File: config.mk
export PLATFORM = asap7
export DESIGN_NAME = mc_mips_controller
export DESIGN_NICKNAME = d
export VERILOG_FILES = /design/src/rtl/mc_mips_controller.sv
export SDC_FILE = /design/constraint.sdc
export NUM_CORES = 1
export LEC_CHECK = 0
export ABC_AREA = 1
export BUFFER_PORTS_ARGS = -buffer_cell BUFx2_ASAP7_75t_R
export CAP_MARGIN = 0
export CELL_PAD_IN_SITES_DETAIL_PLACEMENT = 0
export CELL_PAD_IN_SITES_GLOBAL_PLACEMENT = 1
export CORE_AREA = 1 1 15 15.2
export CORNER = TC
export CTS_CLUSTER_SIZE = 8
export DETAILED_ROUTE_END_ITERATION = 10
export DIE_AREA = 0 0 16 16.2
export PLACE_DENSITY_LB_ADDON = 0.1
export SLEW_MARGIN = 20
export SYNTH_ARGS = -nofsm -noshare
export SYNTH_HDL_FRONTEND = slang
export SYNTH_SLANG_ARGS = --single-unit
File: constraint.sdc
# times in ps, capacitances in fF
create_clock -name Clk -period 800 [get_ports Clk]
set_input_delay 160 -clock Clk [delete_from_list [all_inputs] [get_ports Clk]]
set_output_delay 160 -clock Clk [all_outputs]
set_load 0.5 [all_outputs]
File: src/rtl/mc_mips_controller.sv
// Multicycle MIPS control unit: Moore FSM sequencing fetch/decode/execute/memory/writeback
// with a memory-ready timeout and a retired-instruction counter. Optional macro: MC_CTRL_ILLEGAL_TRAP_EN.
module mc_mips_controller #(
  parameter int MEM_TIMEOUT = 16,
  parameter int CNT_W       = 32
) (
  input  logic             Clk,
  input  logic             Reset_n,
  input  logic [31:0]      Instruction,
  input  logic             MemReady,
  input  logic             Zero,
  input  logic             AluLsb,
  output logic             IRWrite,
  output logic             IorD,
  output logic             MemRead,
  output logic             MemWrite,
  output logic             PCWrite,
  output logic [1:0]       PCSource,
  output logic             RegWrite,
  output logic [1:0]       RegDst,
  output logic [1:0]       RegDataSel,
  output logic             ALUASrc,
  output logic [1:0]       ALUBSrc,
  output logic [3:0]       ALUControl,
  output logic             ExtendSign,
  output logic [3:0]       State,
  output logic             Fault,
  output logic [CNT_W-1:0] RetireCnt
);

  typedef enum logic [3:0] {
    S_FETCH    = 4'd0,
    S_DECODE   = 4'd1,
    S_EXEC_R   = 4'd2,
    S_EXEC_I   = 4'd3,
    S_MEM_ADDR = 4'd4,
    S_MEM_RD   = 4'd5,
    S_MEM_WB   = 4'd6,
    S_MEM_WR   = 4'd7,
    S_BRANCH   = 4'd8,
    S_JUMP     = 4'd9,
    S_WB       = 4'd10,
    S_FAULT    = 4'd15
  } state_t;

  typedef enum logic [3:0] {
    C_NOP, C_R, C_JR, C_I, C_LW, C_SW,
    C_BEQ, C_BNE, C_BLTZ, C_BGEZ, C_BGTZ, C_J, C_JAL, C_ILL
  } cls_t;

  localparam logic [3:0] ALU_AND = 4'd0;
  localparam logic [3:0] ALU_OR  = 4'd1;
  localparam logic [3:0] ALU_ADD = 4'd2;
  localparam logic [3:0] ALU_NOR = 4'd3;
  localparam logic [3:0] ALU_SUB = 4'd6;
  localparam logic [3:0] ALU_SLT = 4'd7;
  localparam logic [3:0] ALU_SLL = 4'd10;
  localparam logic [3:0] ALU_GT  = 4'd11;

  localparam logic [7:0] WAIT_LAST = 8'(MEM_TIMEOUT - 1);

  state_t           state, next_state;
  cls_t             cls;
  logic [3:0]       alu_op;
  logic             sll_op;
  logic             sext_op;
  logic [7:0]       wait_cnt;
  logic             waiting;
  logic             timeout;
  logic             retire;
  logic             br_taken;
  logic [CNT_W-1:0] retire_cnt;
  logic [5:0]       opcode;
  logic [5:0]       funct;
  logic [4:0]       rt;

  assign opcode = Instruction[31:26];
  assign funct  = Instruction[5:0];
  assign rt     = Instruction[20:16];

  // Instruction class plus the ALU setup used by EXEC and held through WB.
  // NOTE: every variable written in an always_comb gets a default first, so no path can infer a latch.
  always_comb begin
    cls     = C_ILL;
    alu_op  = ALU_AND;
    sll_op  = 1'b0;
    sext_op = 1'b0;
    if (Instruction == 32'd0) begin
      cls = C_NOP;
    end else begin
      case (opcode)
        6'h00: begin
          cls = C_R;
          case (funct)
            6'h20, 6'h21: alu_op = ALU_ADD;
            6'h22:        alu_op = ALU_SUB;
            6'h24:        alu_op = ALU_AND;
            6'h25:        alu_op = ALU_OR;
            6'h27:        alu_op = ALU_NOR;
            6'h2A:        alu_op = ALU_SLT;
            6'h00: begin
              alu_op = ALU_SLL;
              sll_op = 1'b1;
            end
            6'h08:        cls = C_JR;
            default:      cls = C_ILL;
          endcase
        end
        6'h01: begin
          sext_op = 1'b1;
          if (rt == 5'd0)      cls = C_BLTZ;
          else if (rt == 5'd1) cls = C_BGEZ;
          else                 cls = C_ILL;
        end
        6'h02: cls = C_J;
        6'h03: cls = C_JAL;
        6'h04: begin cls = C_BEQ;  sext_op = 1'b1; end
        6'h05: begin cls = C_BNE;  sext_op = 1'b1; end
        6'h07: begin cls = C_BGTZ; sext_op = 1'b1; end
        6'h08: begin cls = C_I; alu_op = ALU_ADD; sext_op = 1'b1; end
        6'h09: begin cls = C_I; alu_op = ALU_ADD; end
        6'h0C: begin cls = C_I; alu_op = ALU_AND; end
        6'h0D: begin cls = C_I; alu_op = ALU_OR;  end
        6'h23: begin cls = C_LW; sext_op = 1'b1; end
        6'h2B: begin cls = C_SW; sext_op = 1'b1; end
        default: cls = C_ILL;
      endcase
    end
  end

  assign br_taken = (cls == C_BEQ && Zero) || (cls == C_BNE && !Zero) ||
                    ((cls == C_BLTZ || cls == C_BGTZ) && AluLsb) ||
                    (cls == C_BGEZ && !AluLsb);

  assign waiting = (state == S_FETCH || state == S_MEM_RD || state == S_MEM_WR) && !MemReady;
  assign timeout = (wait_cnt == WAIT_LAST);

  always_comb begin
    next_state = state;
    IRWrite    = 1'b0;
    IorD       = 1'b0;
    MemRead    = 1'b0;
    MemWrite   = 1'b0;
    PCWrite    = 1'b0;
    PCSource   = 2'd0;
    RegWrite   = 1'b0;
    RegDst     = 2'd0;
    RegDataSel = 2'd0;
    ALUASrc    = 1'b0;
    ALUBSrc    = 2'd0;
    ALUControl = ALU_AND;
    ExtendSign = 1'b0;
    case (state)
      S_FETCH: begin
        MemRead = 1'b1;
        if (MemReady) begin
          IRWrite    = 1'b1;
          PCWrite    = 1'b1;
          next_state = S_DECODE;
        end else if (timeout) begin
          next_state = S_FAULT;
        end
      end
      S_DECODE: begin
        case (cls)
          C_NOP:                        next_state = S_FETCH;
          C_R:                          next_state = S_EXEC_R;
          C_I:                          next_state = S_EXEC_I;
          C_JR, C_J, C_JAL:             next_state = S_JUMP;
          C_LW, C_SW:                   next_state = S_MEM_ADDR;
          C_BEQ, C_BNE, C_BLTZ,
          C_BGEZ, C_BGTZ:               next_state = S_BRANCH;
          default: begin
`ifdef MC_CTRL_ILLEGAL_TRAP_EN
            next_state = S_FAULT;
`else
            next_state = S_FETCH;
`endif
          end
        endcase
      end
      S_EXEC_R, S_EXEC_I, S_WB: begin
        ALUControl = alu_op;
        ALUASrc    = sll_op;
        ALUBSrc    = (cls == C_I || sll_op) ? 2'd1 : 2'd0;
        ExtendSign = sext_op;
        if (state == S_WB) begin
          RegWrite   = 1'b1;
          RegDst     = (cls == C_R) ? 2'd1 : 2'd0;
          next_state = S_FETCH;
        end else begin
          next_state = S_WB;
        end
      end
      S_MEM_ADDR: begin
        ALUControl = ALU_ADD;
        ALUBSrc    = 2'd1;
        ExtendSign = 1'b1;
        next_state = (cls == C_SW) ? S_MEM_WR : S_MEM_RD;
      end
      S_MEM_RD: begin
        IorD    = 1'b1;
        MemRead = 1'b1;
        if (MemReady)     next_state = S_MEM_WB;
        else if (timeout) next_state = S_FAULT;
      end
      S_MEM_WB: begin
        RegWrite   = 1'b1;
        RegDataSel = 2'd1;
        next_state = S_FETCH;
      end
      S_MEM_WR: begin
        IorD     = 1'b1;
        MemWrite = 1'b1;
        if (MemReady)     next_state = S_FETCH;
        else if (timeout) next_state = S_FAULT;
      end
      S_BRANCH: begin
        ExtendSign = 1'b1;
        case (cls)
          C_BEQ, C_BNE:   begin ALUControl = ALU_SUB; ALUBSrc = 2'd0; end
          C_BLTZ, C_BGEZ: begin ALUControl = ALU_SLT; ALUBSrc = 2'd2; end
          default:        begin ALUControl = ALU_GT;  ALUBSrc = 2'd2; end
        endcase
        if (br_taken) begin
          PCWrite  = 1'b1;
          PCSource = 2'd1;
        end
        next_state = S_FETCH;
      end
      S_JUMP: begin
        PCWrite  = 1'b1;
        PCSource = (cls == C_JR) ? 2'd3 : 2'd2;
        if (cls == C_JAL) begin
          RegWrite   = 1'b1;
          RegDst     = 2'd2;
          RegDataSel = 2'd2;
        end
        next_state = S_FETCH;
      end
      default: next_state = S_FAULT;
    endcase
    // Reset must kill an in-flight memory request immediately, not at the next edge.
    if (!Reset_n) begin
      {IRWrite, IorD, MemRead, MemWrite, PCWrite, PCSource, RegWrite,
       RegDst, RegDataSel, ALUASrc, ALUBSrc, ALUControl, ExtendSign} = '0;
    end
  end

  assign retire = (state != S_FETCH) && (next_state == S_FETCH);

  // NOTE: sequential state uses non-blocking assignments so every register samples pre-edge values.
  always_ff @(posedge Clk or negedge Reset_n) begin
    if (!Reset_n) begin
      state      <= S_FETCH;
      wait_cnt   <= '0;
      retire_cnt <= '0;
    end else begin
      state    <= next_state;
      wait_cnt <= waiting ? wait_cnt + 8'd1 : 8'd0;
      if (retire) retire_cnt <= retire_cnt + CNT_W'(1);
    end
  end

  assign State     = state;
  assign Fault     = (state == S_FAULT);
  assign RetireCnt = retire_cnt;

endmodule

==> results of run 1 <==
cells by family (layout without fill, tap and decap cells):
logic type	after synthesis	after routing	synth area share (%)
flip-flops	44	44	22.4
XOR/XNOR	22	22	4.73
buffers and inverters	104	187	9.75
other	1	44	0.0586
AND/OR/NAND/NOR	288	288	48.8
AO/OA/AOI/OAI	96	96	14.3
power breakdown:
group	switching (mW)	internal, mW	total [mW]
clock network	0.0227	0.0124	0.0352
registers	0.00887	0.0490	0.0578
logic	0.202	0.0610	0.263
total	0.233	0.122	0.356
cell type report:
class / count / share of cell area (%)
clock inverter: 2 / 0.173
clock buffer: 5 / 0.606
multi-input combinational: 406 / 60.1
inverter: 83 / 4.90
timing repair buffer: 97 / 8.60
sequential: 44 / 19.8
tie: 44 / 2.28
tap: 104 / 3.60
critical path: cells and delay by family:
kind                   cells  cell delay, ps
and+or+nand+nor            6             169
AOI/OAI and AO/OA          4              88
buffers and inverters      2              42
cell usage in the layout, fill, tap and decap left out, types with 31 or more instances in the layout:
cell	instances
TIEHIx1_ASAP7_75t_R	44
INVx1_ASAP7_75t_R	55
NOR2x1_ASAP7_75t_R	66
DFFASRHQNx1_ASAP7_75t_R	44
NAND3x2_ASAP7_75t_R	33
BUFx2_ASAP7_75t_R	93
NAND2x1_ASAP7_75t_R	52
OAI21x1_ASAP7_75t_R	47
AND3x1_ASAP7_75t_R	31
NAND2x2_ASAP7_75t_R	34
stage by stage:
| stage | instances | instance area (um^2) | worst slack, ps | total power [mW] | hold slack [ps] |
|---|---|---|---|---|---|
| finish | 785 | 84.3 | 175 | 0.356 | 70.5 |
| global route | 785 | 84.3 | 161 | 0.372 | 73.2 |
| CTS | 785 | 84.3 | 175 | 0.360 | 71.1 |
| detailed placement | 778 | 83.6 | 176 | 0.325 | 72.2 |
| global placement | 778 | 83.6 | 181 | 0.325 | 70.1 |
| floorplan | 598 | 76.5 | 246 | 0.341 | 68.0 |
state kept, by name (all words and copies together), names as in the netlist:
name	cells
State	4
wait_cnt	8
RetireCnt	32
per-layer routing:
layer	up-vias	GRT usage [%]
M5	0	1.62
M7	-	0
M1	1961	-
M6	0	0
M3	201	15.1
M2	2767	16.2
M4	32	2.69
how the worst max path moves through the flow:
stage	start	to	slack (ps)	cells after the start
floorplan	Instruction[31]	ALUControl[2]	246	11
global placement	Instruction[31]	PCSource[0]	181	12
detailed placement	Instruction[31]	PCSource[0]	176	12
CTS	Instruction[31]	ALUControl[2]	175	12
global route	Instruction[31]	ALUControl[2]	161	12
finish	Instruction[31]	PCSource[0]	175	12
==> run_summary.xml, run 1 <==
<?xml version="1.0" encoding="UTF-8"?>
<metrics>
  <group name="yosys">
    <metric name="synth.distinct_cells" unit="">35</metric>
    <metric name="asyncSetResetFlopFracSynth" unit="%">100</metric>
    <metric name="synth_common_cells" unit="">66 x NOR2x1_ASAP7_75t_R, 55 x INVx1_ASAP7_75t_R, 52 x NAND2x1_ASAP7_75t_R, 47 x OAI21x1_ASAP7_75t_R, 44 x DFFASRHQNx1_ASAP7_75t_R</metric>
    <metric name="synth_ff_type" unit="">DFFASRHQNx1_ASAP7_75t_R</metric>
    <metric name="ys_warn_count" unit="">1</metric>
    <metric name="synth_area_per_inst" unit="um^2">0.134</metric>
    <metric name="post_synth_main_area_contributors" unit="">DFFASRHQNx1_ASAP7_75t_R 22%, NAND3x2_ASAP7_75t_R 13%, NOR2x1_ASAP7_75t_R 7.7%</metric>
    <metric name="syn-instance-count" unit="">555</metric>
    <metric name="netlist_area" unit="um^2">74.6</metric>
    <metric name="synth.largest_area_cell" unit="">DFFASRHQNx1_ASAP7_75t_R</metric>
    <metric name="share_of_the_synthesized_area_in_the_top_cell_type" unit="%">22.4</metric>
    <metric name="synth-seq-cells" unit="">44</metric>
    <metric name="post-synth-top-count-cell" unit="">NOR2x1_ASAP7_75t_R</metric>
    <metric name="seq_area_frac_synth" unit="%">22.4</metric>
  </group>
  <group name="run">
    <metric name="maxCapViolations" unit="">0</metric>
  </group>
  <group name="grt">
    <metric name="grt_pass1_wl" unit="um">2470</metric>
    <metric name="first_global_vias" unit="">4919</metric>
    <metric name="grt_start_max_net_pins" unit="">49</metric>
    <metric name="grt_util_all_layers" unit="%">7.35</metric>
    <metric name="globalRoute.totalOverflow" unit="">0</metric>
  </group>
  <group name="sta">
    <metric name="worst_pin_slew" unit="ps">154</metric>
    <metric name="rsz0062_at_grt" unit="">false</metric>
    <metric name="max_transition_margin" unit="%">51.9</metric>
    <metric name="final_hold_viol_count" unit="">0</metric>
    <metric name="final_period_minus_worst_setup_slack" unit="ps">625</metric>
    <metric name="final_min_period_over_clock_period" unit="%">78.1</metric>
    <metric name="maxClockFrequency" unit="GHz">1.60</metric>
    <metric name="finClkSkew" unit="ps">4.53</metric>
    <metric name="finalMaxSlewViolations" unit="">0</metric>
    <metric name="finalSetupViolCount" unit="">0</metric>
    <metric name="final_total_negative_setup_slack" unit="ps">0</metric>
  </group>
  <group name="power_and_ir_drop">
    <metric name="worst_ir_drop_vdd" unit="uV">3490</metric>
    <metric name="power_density" unit="nW/um^2">4220</metric>
    <metric name="total_leakage_power" unit="nW">67.0</metric>
  </group>
  <group name="worst_hold_path">
    <metric name="hp-start" unit="">wait_cnt[1]</metric>
    <metric name="hold_class" unit="">flip-flop to flip-flop</metric>
    <metric name="hold_depth" unit="">2</metric>
    <metric name="hold_end" unit="">wait_cnt[1]</metric>
  </group>
  <group name="detailed_routing">
    <metric name="initialDrtViolationCount" unit="">41</metric>
    <metric name="wirelength_m2" unit="um">608</metric>
    <metric name="detailroute.wirelength.m3" unit="um">759</metric>
    <metric name="route.top_layer_used" unit="">M5</metric>
    <metric name="detailroute.via_count" unit="">4961</metric>
    <metric name="detail_route.vias_per_cell" unit="">6.32</metric>
    <metric name="wire_per_inst" unit="um">1.94</metric>
    <metric name="first_pass_iters" unit="">3</metric>
    <metric name="drc" unit="">0</metric>
    <metric name="routed-wl-m4" unit="um">121</metric>
    <metric name="final_antenna_net_count" unit="">0</metric>
    <metric name="wl" unit="um">1520</metric>
  </group>
  <group name="clock_tree">
    <metric name="clk_root_buffer_cell" unit="">BUFx4_ASAP7_75t_R</metric>
    <metric name="htree_num_levels" unit="">2</metric>
    <metric name="clk-insertion-delay-late" unit="ps">60</metric>
    <metric name="cts_tree" unit="">built</metric>
    <metric name="cts_hold_buffers" unit="">0</metric>
    <metric name="post_cts_resize_count" unit="">0</metric>
    <metric name="cts_setup_buffers" unit="">0</metric>
    <metric name="cts.path.max_buffers" unit="">2</metric>
    <metric name="cts.sinks" unit="">44</metric>
    <metric name="clkTransAtPathRegs" unit="ps">27</metric>
    <metric name="cts_buffers" unit="">5</metric>
  </group>
  <group name="critical_path">
    <metric name="worst_r2r_path_depth" unit="">9</metric>
    <metric name="timing.critical_path.arrival" unit="ps">465</metric>
    <metric name="critical_path.reg2reg.startpoint" unit="">State[1]</metric>
    <metric name="critical-path-top-cell-by-count" unit="">OAI21x1_ASAP7_75t_R</metric>
    <metric name="worstPathCellList" unit="">BUFx2, NOR2x2, NAND2x2, OAI21x1, OAI21x1, NOR2x2, NAND2x1, NOR2x1, AND3x1, OAI21x1, AOI21x1, BUFx2</metric>
    <metric name="path_class" unit="">input pin to output port</metric>
    <metric name="cp-end-kind" unit="">output port</metric>
    <metric name="crit_path_max_incr_delay" unit="ps">37</metric>
    <metric name="timing.critical_path.from_type" unit="">input pin</metric>
    <metric name="path_max_fanout" unit="">12</metric>
    <metric name="register_to_register_setup_slack" unit="ps">343</metric>
    <metric name="worstReg2RegEnd" unit="">RetireCnt[0]</metric>
    <metric name="cp.required" unit="ps">640</metric>
    <metric name="max_stage_delay_cell_worst_path" unit="">NAND2x2_ASAP7_75t_R</metric>
  </group>
  <group name="cells_and_area">
    <metric name="fillers" unit="">1069</metric>
    <metric name="multi_input_comb_area" unit="um^2">50.6</metric>
    <metric name="antennaDiodeCount" unit="">0</metric>
    <metric name="proportion_of_layout_cells_with_a_drive_suffix_above_1" unit="%">39.1</metric>
    <metric name="area.sequential" unit="um^2">16.7</metric>
    <metric name="syn2layout_area_growth" unit="%">13.0</metric>
    <metric name="finish.net_count" unit="">718</metric>
    <metric name="layout.core_utilization" unit="%">43.1</metric>
  </group>
  <group name="floorplanning">
    <metric name="die_h" unit="um">16.2</metric>
    <metric name="core.rowCount" unit="">52</metric>
    <metric name="initial_utilization" unit="%">38.1</metric>
    <metric name="dieArea" unit="um^2">259</metric>
    <metric name="pin_count" unit="">94</metric>
    <metric name="design.core.area" unit="um^2">196</metric>
    <metric name="floorplan.die.width" unit="um">16</metric>
  </group>
  <group name="place">
    <metric name="port_buffers" unit="">93</metric>
    <metric name="hpwl" unit="um">1210</metric>
    <metric name="gp_routability_congestion" unit="">0.543</metric>
  </group>
  <group name="outcome">
    <metric name="run_status" unit="">finished clean</metric>
  </group>
</metrics>
(Power assumes the default switching activity.)
==> run 2: changes to the inputs <==
- clock period: 800 -> 640 ps (I/O delays scaled with it)
==> run 2 against run 1 <==
  * Critical path depth stayed put
  * Worst hold slack worse by 0.23 ps
  * Clock skew is 0.51 ps higher
  * Register-to-register slack worse by 150 ps
  * Cell area is 0.31% higher
  * Global-route usage is 0.092 points lower
  * Wire length is 0.53% lower
  * Non-clock buffer count stayed put
  * Count of clock-buffer cells in the layout is 2 higher
  * Via count is 1.2% lower
  * First-iteration DRC count is 15% higher
  * Flip-flop and latch count stayed put
  * Critical path type unchanged
==> run_summary.xml, run 2 (same netlist as run 1, synthesis figures left out) <==
<?xml version="1.0" encoding="UTF-8"?>
<metrics>
  <group name="outcome">
    <metric name="run_status" unit="">finished clean</metric>
  </group>
  <group name="run">
    <metric name="maxCapViolations" unit="">0</metric>
  </group>
  <group name="sta">
    <metric name="maxClockFrequency" unit="GHz">1.77</metric>
    <metric name="final_total_negative_setup_slack" unit="ps">0</metric>
    <metric name="final_period_minus_worst_setup_slack" unit="ps">565</metric>
    <metric name="rsz0062_at_grt" unit="">false</metric>
    <metric name="final_hold_viol_count" unit="">0</metric>
    <metric name="finalSetupViolCount" unit="">0</metric>
    <metric name="max_transition_margin" unit="%">51.8</metric>
    <metric name="finClkSkew" unit="ps">5.04</metric>
    <metric name="worst_pin_slew" unit="ps">154</metric>
    <metric name="final_min_period_over_clock_period" unit="%">88.2</metric>
    <metric name="finalMaxSlewViolations" unit="">0</metric>
  </group>
  <group name="worst_hold_path">
    <metric name="hold_depth" unit="">2</metric>
    <metric name="hp-start" unit="">wait_cnt[1]</metric>
    <metric name="hold_class" unit="">flip-flop to flip-flop</metric>
  </group>
  <group name="clock_tree">
    <metric name="cts_hold_buffers" unit="">0</metric>
    <metric name="clkTransAtPathRegs" unit="ps">28</metric>
    <metric name="clk_root_buffer_cell" unit="">BUFx4_ASAP7_75t_R</metric>
    <metric name="clk-insertion-delay-late" unit="ps">60</metric>
    <metric name="cts.sinks" unit="">44</metric>
    <metric name="cts_tree" unit="">built</metric>
    <metric name="cts_setup_buffers" unit="">0</metric>
    <metric name="cts_buffers" unit="">5</metric>
    <metric name="cts.path.max_buffers" unit="">2</metric>
    <metric name="post_cts_resize_count" unit="">0</metric>
    <metric name="htree_num_levels" unit="">2</metric>
  </group>
  <group name="grt">
    <metric name="grt_util_all_layers" unit="%">7.26</metric>
    <metric name="grt_start_max_net_pins" unit="">34</metric>
    <metric name="first_global_vias" unit="">4992</metric>
    <metric name="globalRoute.totalOverflow" unit="">0</metric>
    <metric name="grt_pass1_wl" unit="um">2470</metric>
  </group>
  <group name="critical_path">
    <metric name="crit_path_max_incr_delay" unit="ps">39</metric>
    <metric name="max_stage_delay_cell_worst_path" unit="">NOR2x2_ASAP7_75t_R</metric>
    <metric name="worstPathCellList" unit="">BUFx2, NOR2x2, NAND2x2, OAI21x1, OAI21x1, NOR2x2, NAND2x1, NOR2x1, AND3x1, OAI21x1, AOI21x1, BUFx2</metric>
    <metric name="critical_path.reg2reg.startpoint" unit="">State[1]</metric>
    <metric name="path_class" unit="">input pin to output port</metric>
    <metric name="critical_path_depth_in_cells" unit="">12</metric>
    <metric name="cp.required" unit="ps">512</metric>
    <metric name="critical_path.top_delay_family" unit="">simple AND/OR/NAND/NOR gates</metric>
    <metric name="path_max_fanout" unit="">12</metric>
    <metric name="path_buf_inv" unit="">2</metric>
    <metric name="timing.critical_path.from_type" unit="">input pin</metric>
    <metric name="cp-end-kind" unit="">output port</metric>
    <metric name="critical-path-top-cell-by-count" unit="">OAI21x1_ASAP7_75t_R</metric>
    <metric name="worst_r2r_path_depth" unit="">9</metric>
    <metric name="startpoint" unit="">Instruction[31]</metric>
    <metric name="timing.critical_path.arrival" unit="ps">437</metric>
  </group>
  <group name="place">
    <metric name="port_buffers" unit="">93</metric>
    <metric name="gp_routability_congestion" unit="">0.545</metric>
    <metric name="placed_area" unit="um^2">83.7</metric>
    <metric name="hpwl" unit="um">1190</metric>
  </group>
  <group name="cells_and_area">
    <metric name="largest_register_ff_count" unit="">32</metric>
    <metric name="final_design_area_no_fill" unit="um^2">84.5</metric>
    <metric name="layout.core_utilization" unit="%">43.2</metric>
    <metric name="layout_commonest_cell" unit="">BUFx2_ASAP7_75t_R</metric>
    <metric name="syn2layout_area_growth" unit="%">13.3</metric>
    <metric name="proportion_of_layout_cells_with_a_drive_suffix_above_1" unit="%">39.1</metric>
    <metric name="commonest_cells_after_routing_fill_and_taps_aside" unit="">94 x BUFx2_ASAP7_75t_R, 66 x NOR2x1_ASAP7_75t_R, 55 x INVx1_ASAP7_75t_R, 52 x NAND2x1_ASAP7_75t_R, 47 x OAI21x1_ASAP7_75t_R</metric>
    <metric name="antennaDiodeCount" unit="">0</metric>
    <metric name="fillers" unit="">1075</metric>
    <metric name="finish.net_count" unit="">718</metric>
  </group>
  <group name="floorplanning">
    <metric name="floorplan.die.width" unit="um">16</metric>
    <metric name="design.core.area" unit="um^2">196</metric>
    <metric name="pin_count" unit="">94</metric>
    <metric name="core.rowCount" unit="">52</metric>
    <metric name="die_h" unit="um">16.2</metric>
    <metric name="dieArea" unit="um^2">259</metric>
    <metric name="initial_utilization" unit="%">38.1</metric>
  </group>
  <group name="detailed_routing">
    <metric name="detailroute.via_count" unit="">4903</metric>
    <metric name="wl" unit="um">1510</metric>
    <metric name="drc" unit="">0</metric>
    <metric name="detail_route.vias_per_cell" unit="">6.24</metric>
    <metric name="final_antenna_net_count" unit="">0</metric>
    <metric name="wire_per_inst" unit="um">1.93</metric>
    <metric name="initialDrtViolationCount" unit="">47</metric>
    <metric name="first_pass_iters" unit="">2</metric>
  </group>
  <group name="power_and_ir_drop">
    <metric name="worst_ir_drop_vdd" unit="uV">4380</metric>
    <metric name="total_leakage_power" unit="nW">67.4</metric>
    <metric name="total_power" unit="mW">0.453</metric>
    <metric name="power_density" unit="nW/um^2">5360</metric>
  </group>
</metrics>
run 2: cell types whose count changed in the layout (fill, tap and decap cells not counted):
cell | previous run | this run
BUFx10_ASAP7_75t_R | 0 | 2
BUFx2_ASAP7_75t_R | 93 | 94
BUFx6f_ASAP7_75t_R | 2 | 1
INVx3_ASAP7_75t_R | 2 | 1
run 2: metrics by stage:
stage | instances | setup slack [ps] | hold slack [ps]
finish | 786 | 75.3 | 70.3
global route | 786 | 64.4 | 72.4
CTS | 786 | 78.8 | 70.9
detailed placement | 778 | 79.3 | 72.0
global placement | 778 | 84.0 | 70.6
floorplan | 598 | 150 | 68.0
run 2: per-layer routing:
layer,vias to the layer above,GRT usage (%),routed length (um)
M7,-,0,0
M6,0,0,0
M5,0,1.65,35
M4,33,2.58,107
M3,192,15.1,759
M2,2717,15.8,610
M1,1961,-,-
run 2: area by class of cell:
class                           instances  area [um^2]  share of cell area [%]
Inverter                               83         4.13                    4.88
Tap cell                              104         3.03                    3.59
Multi-Input combinational cell        406         50.6                    59.9
Tie cell                               44         1.92                    2.28
Clock buffer                            7        0.787                   0.931
Timing Repair Buffer                   97         7.30                    8.64
Sequential cell                        44         16.7                    19.7
Clock inverter                          1       0.0729                  0.0862
run 2: final timing paths:
check | to | slack [ps]
setup / recovery | PCWrite | 75
hold / removal | wait_cnt[1] | 70
setup reg to reg | RetireCnt[0] | 191
hold reg to reg | wait_cnt[1] | 70
max in group asynchronous | RetireCnt[31] | 456
min in group asynchronous | wait_cnt[3] | 80
run 2: worst min-delay path: cells and delay by family, from the launching register on:
kind	cells	cell delay, ps
AND/OR/NAND/NOR	2	26
flip-flops	1	62
run 2: power by group:
group          total, mW  switching [mW]  internal (mW)
Combinational      0.330           0.252         0.0779
Sequential        0.0722          0.0110         0.0612
Clock             0.0513          0.0284         0.0229
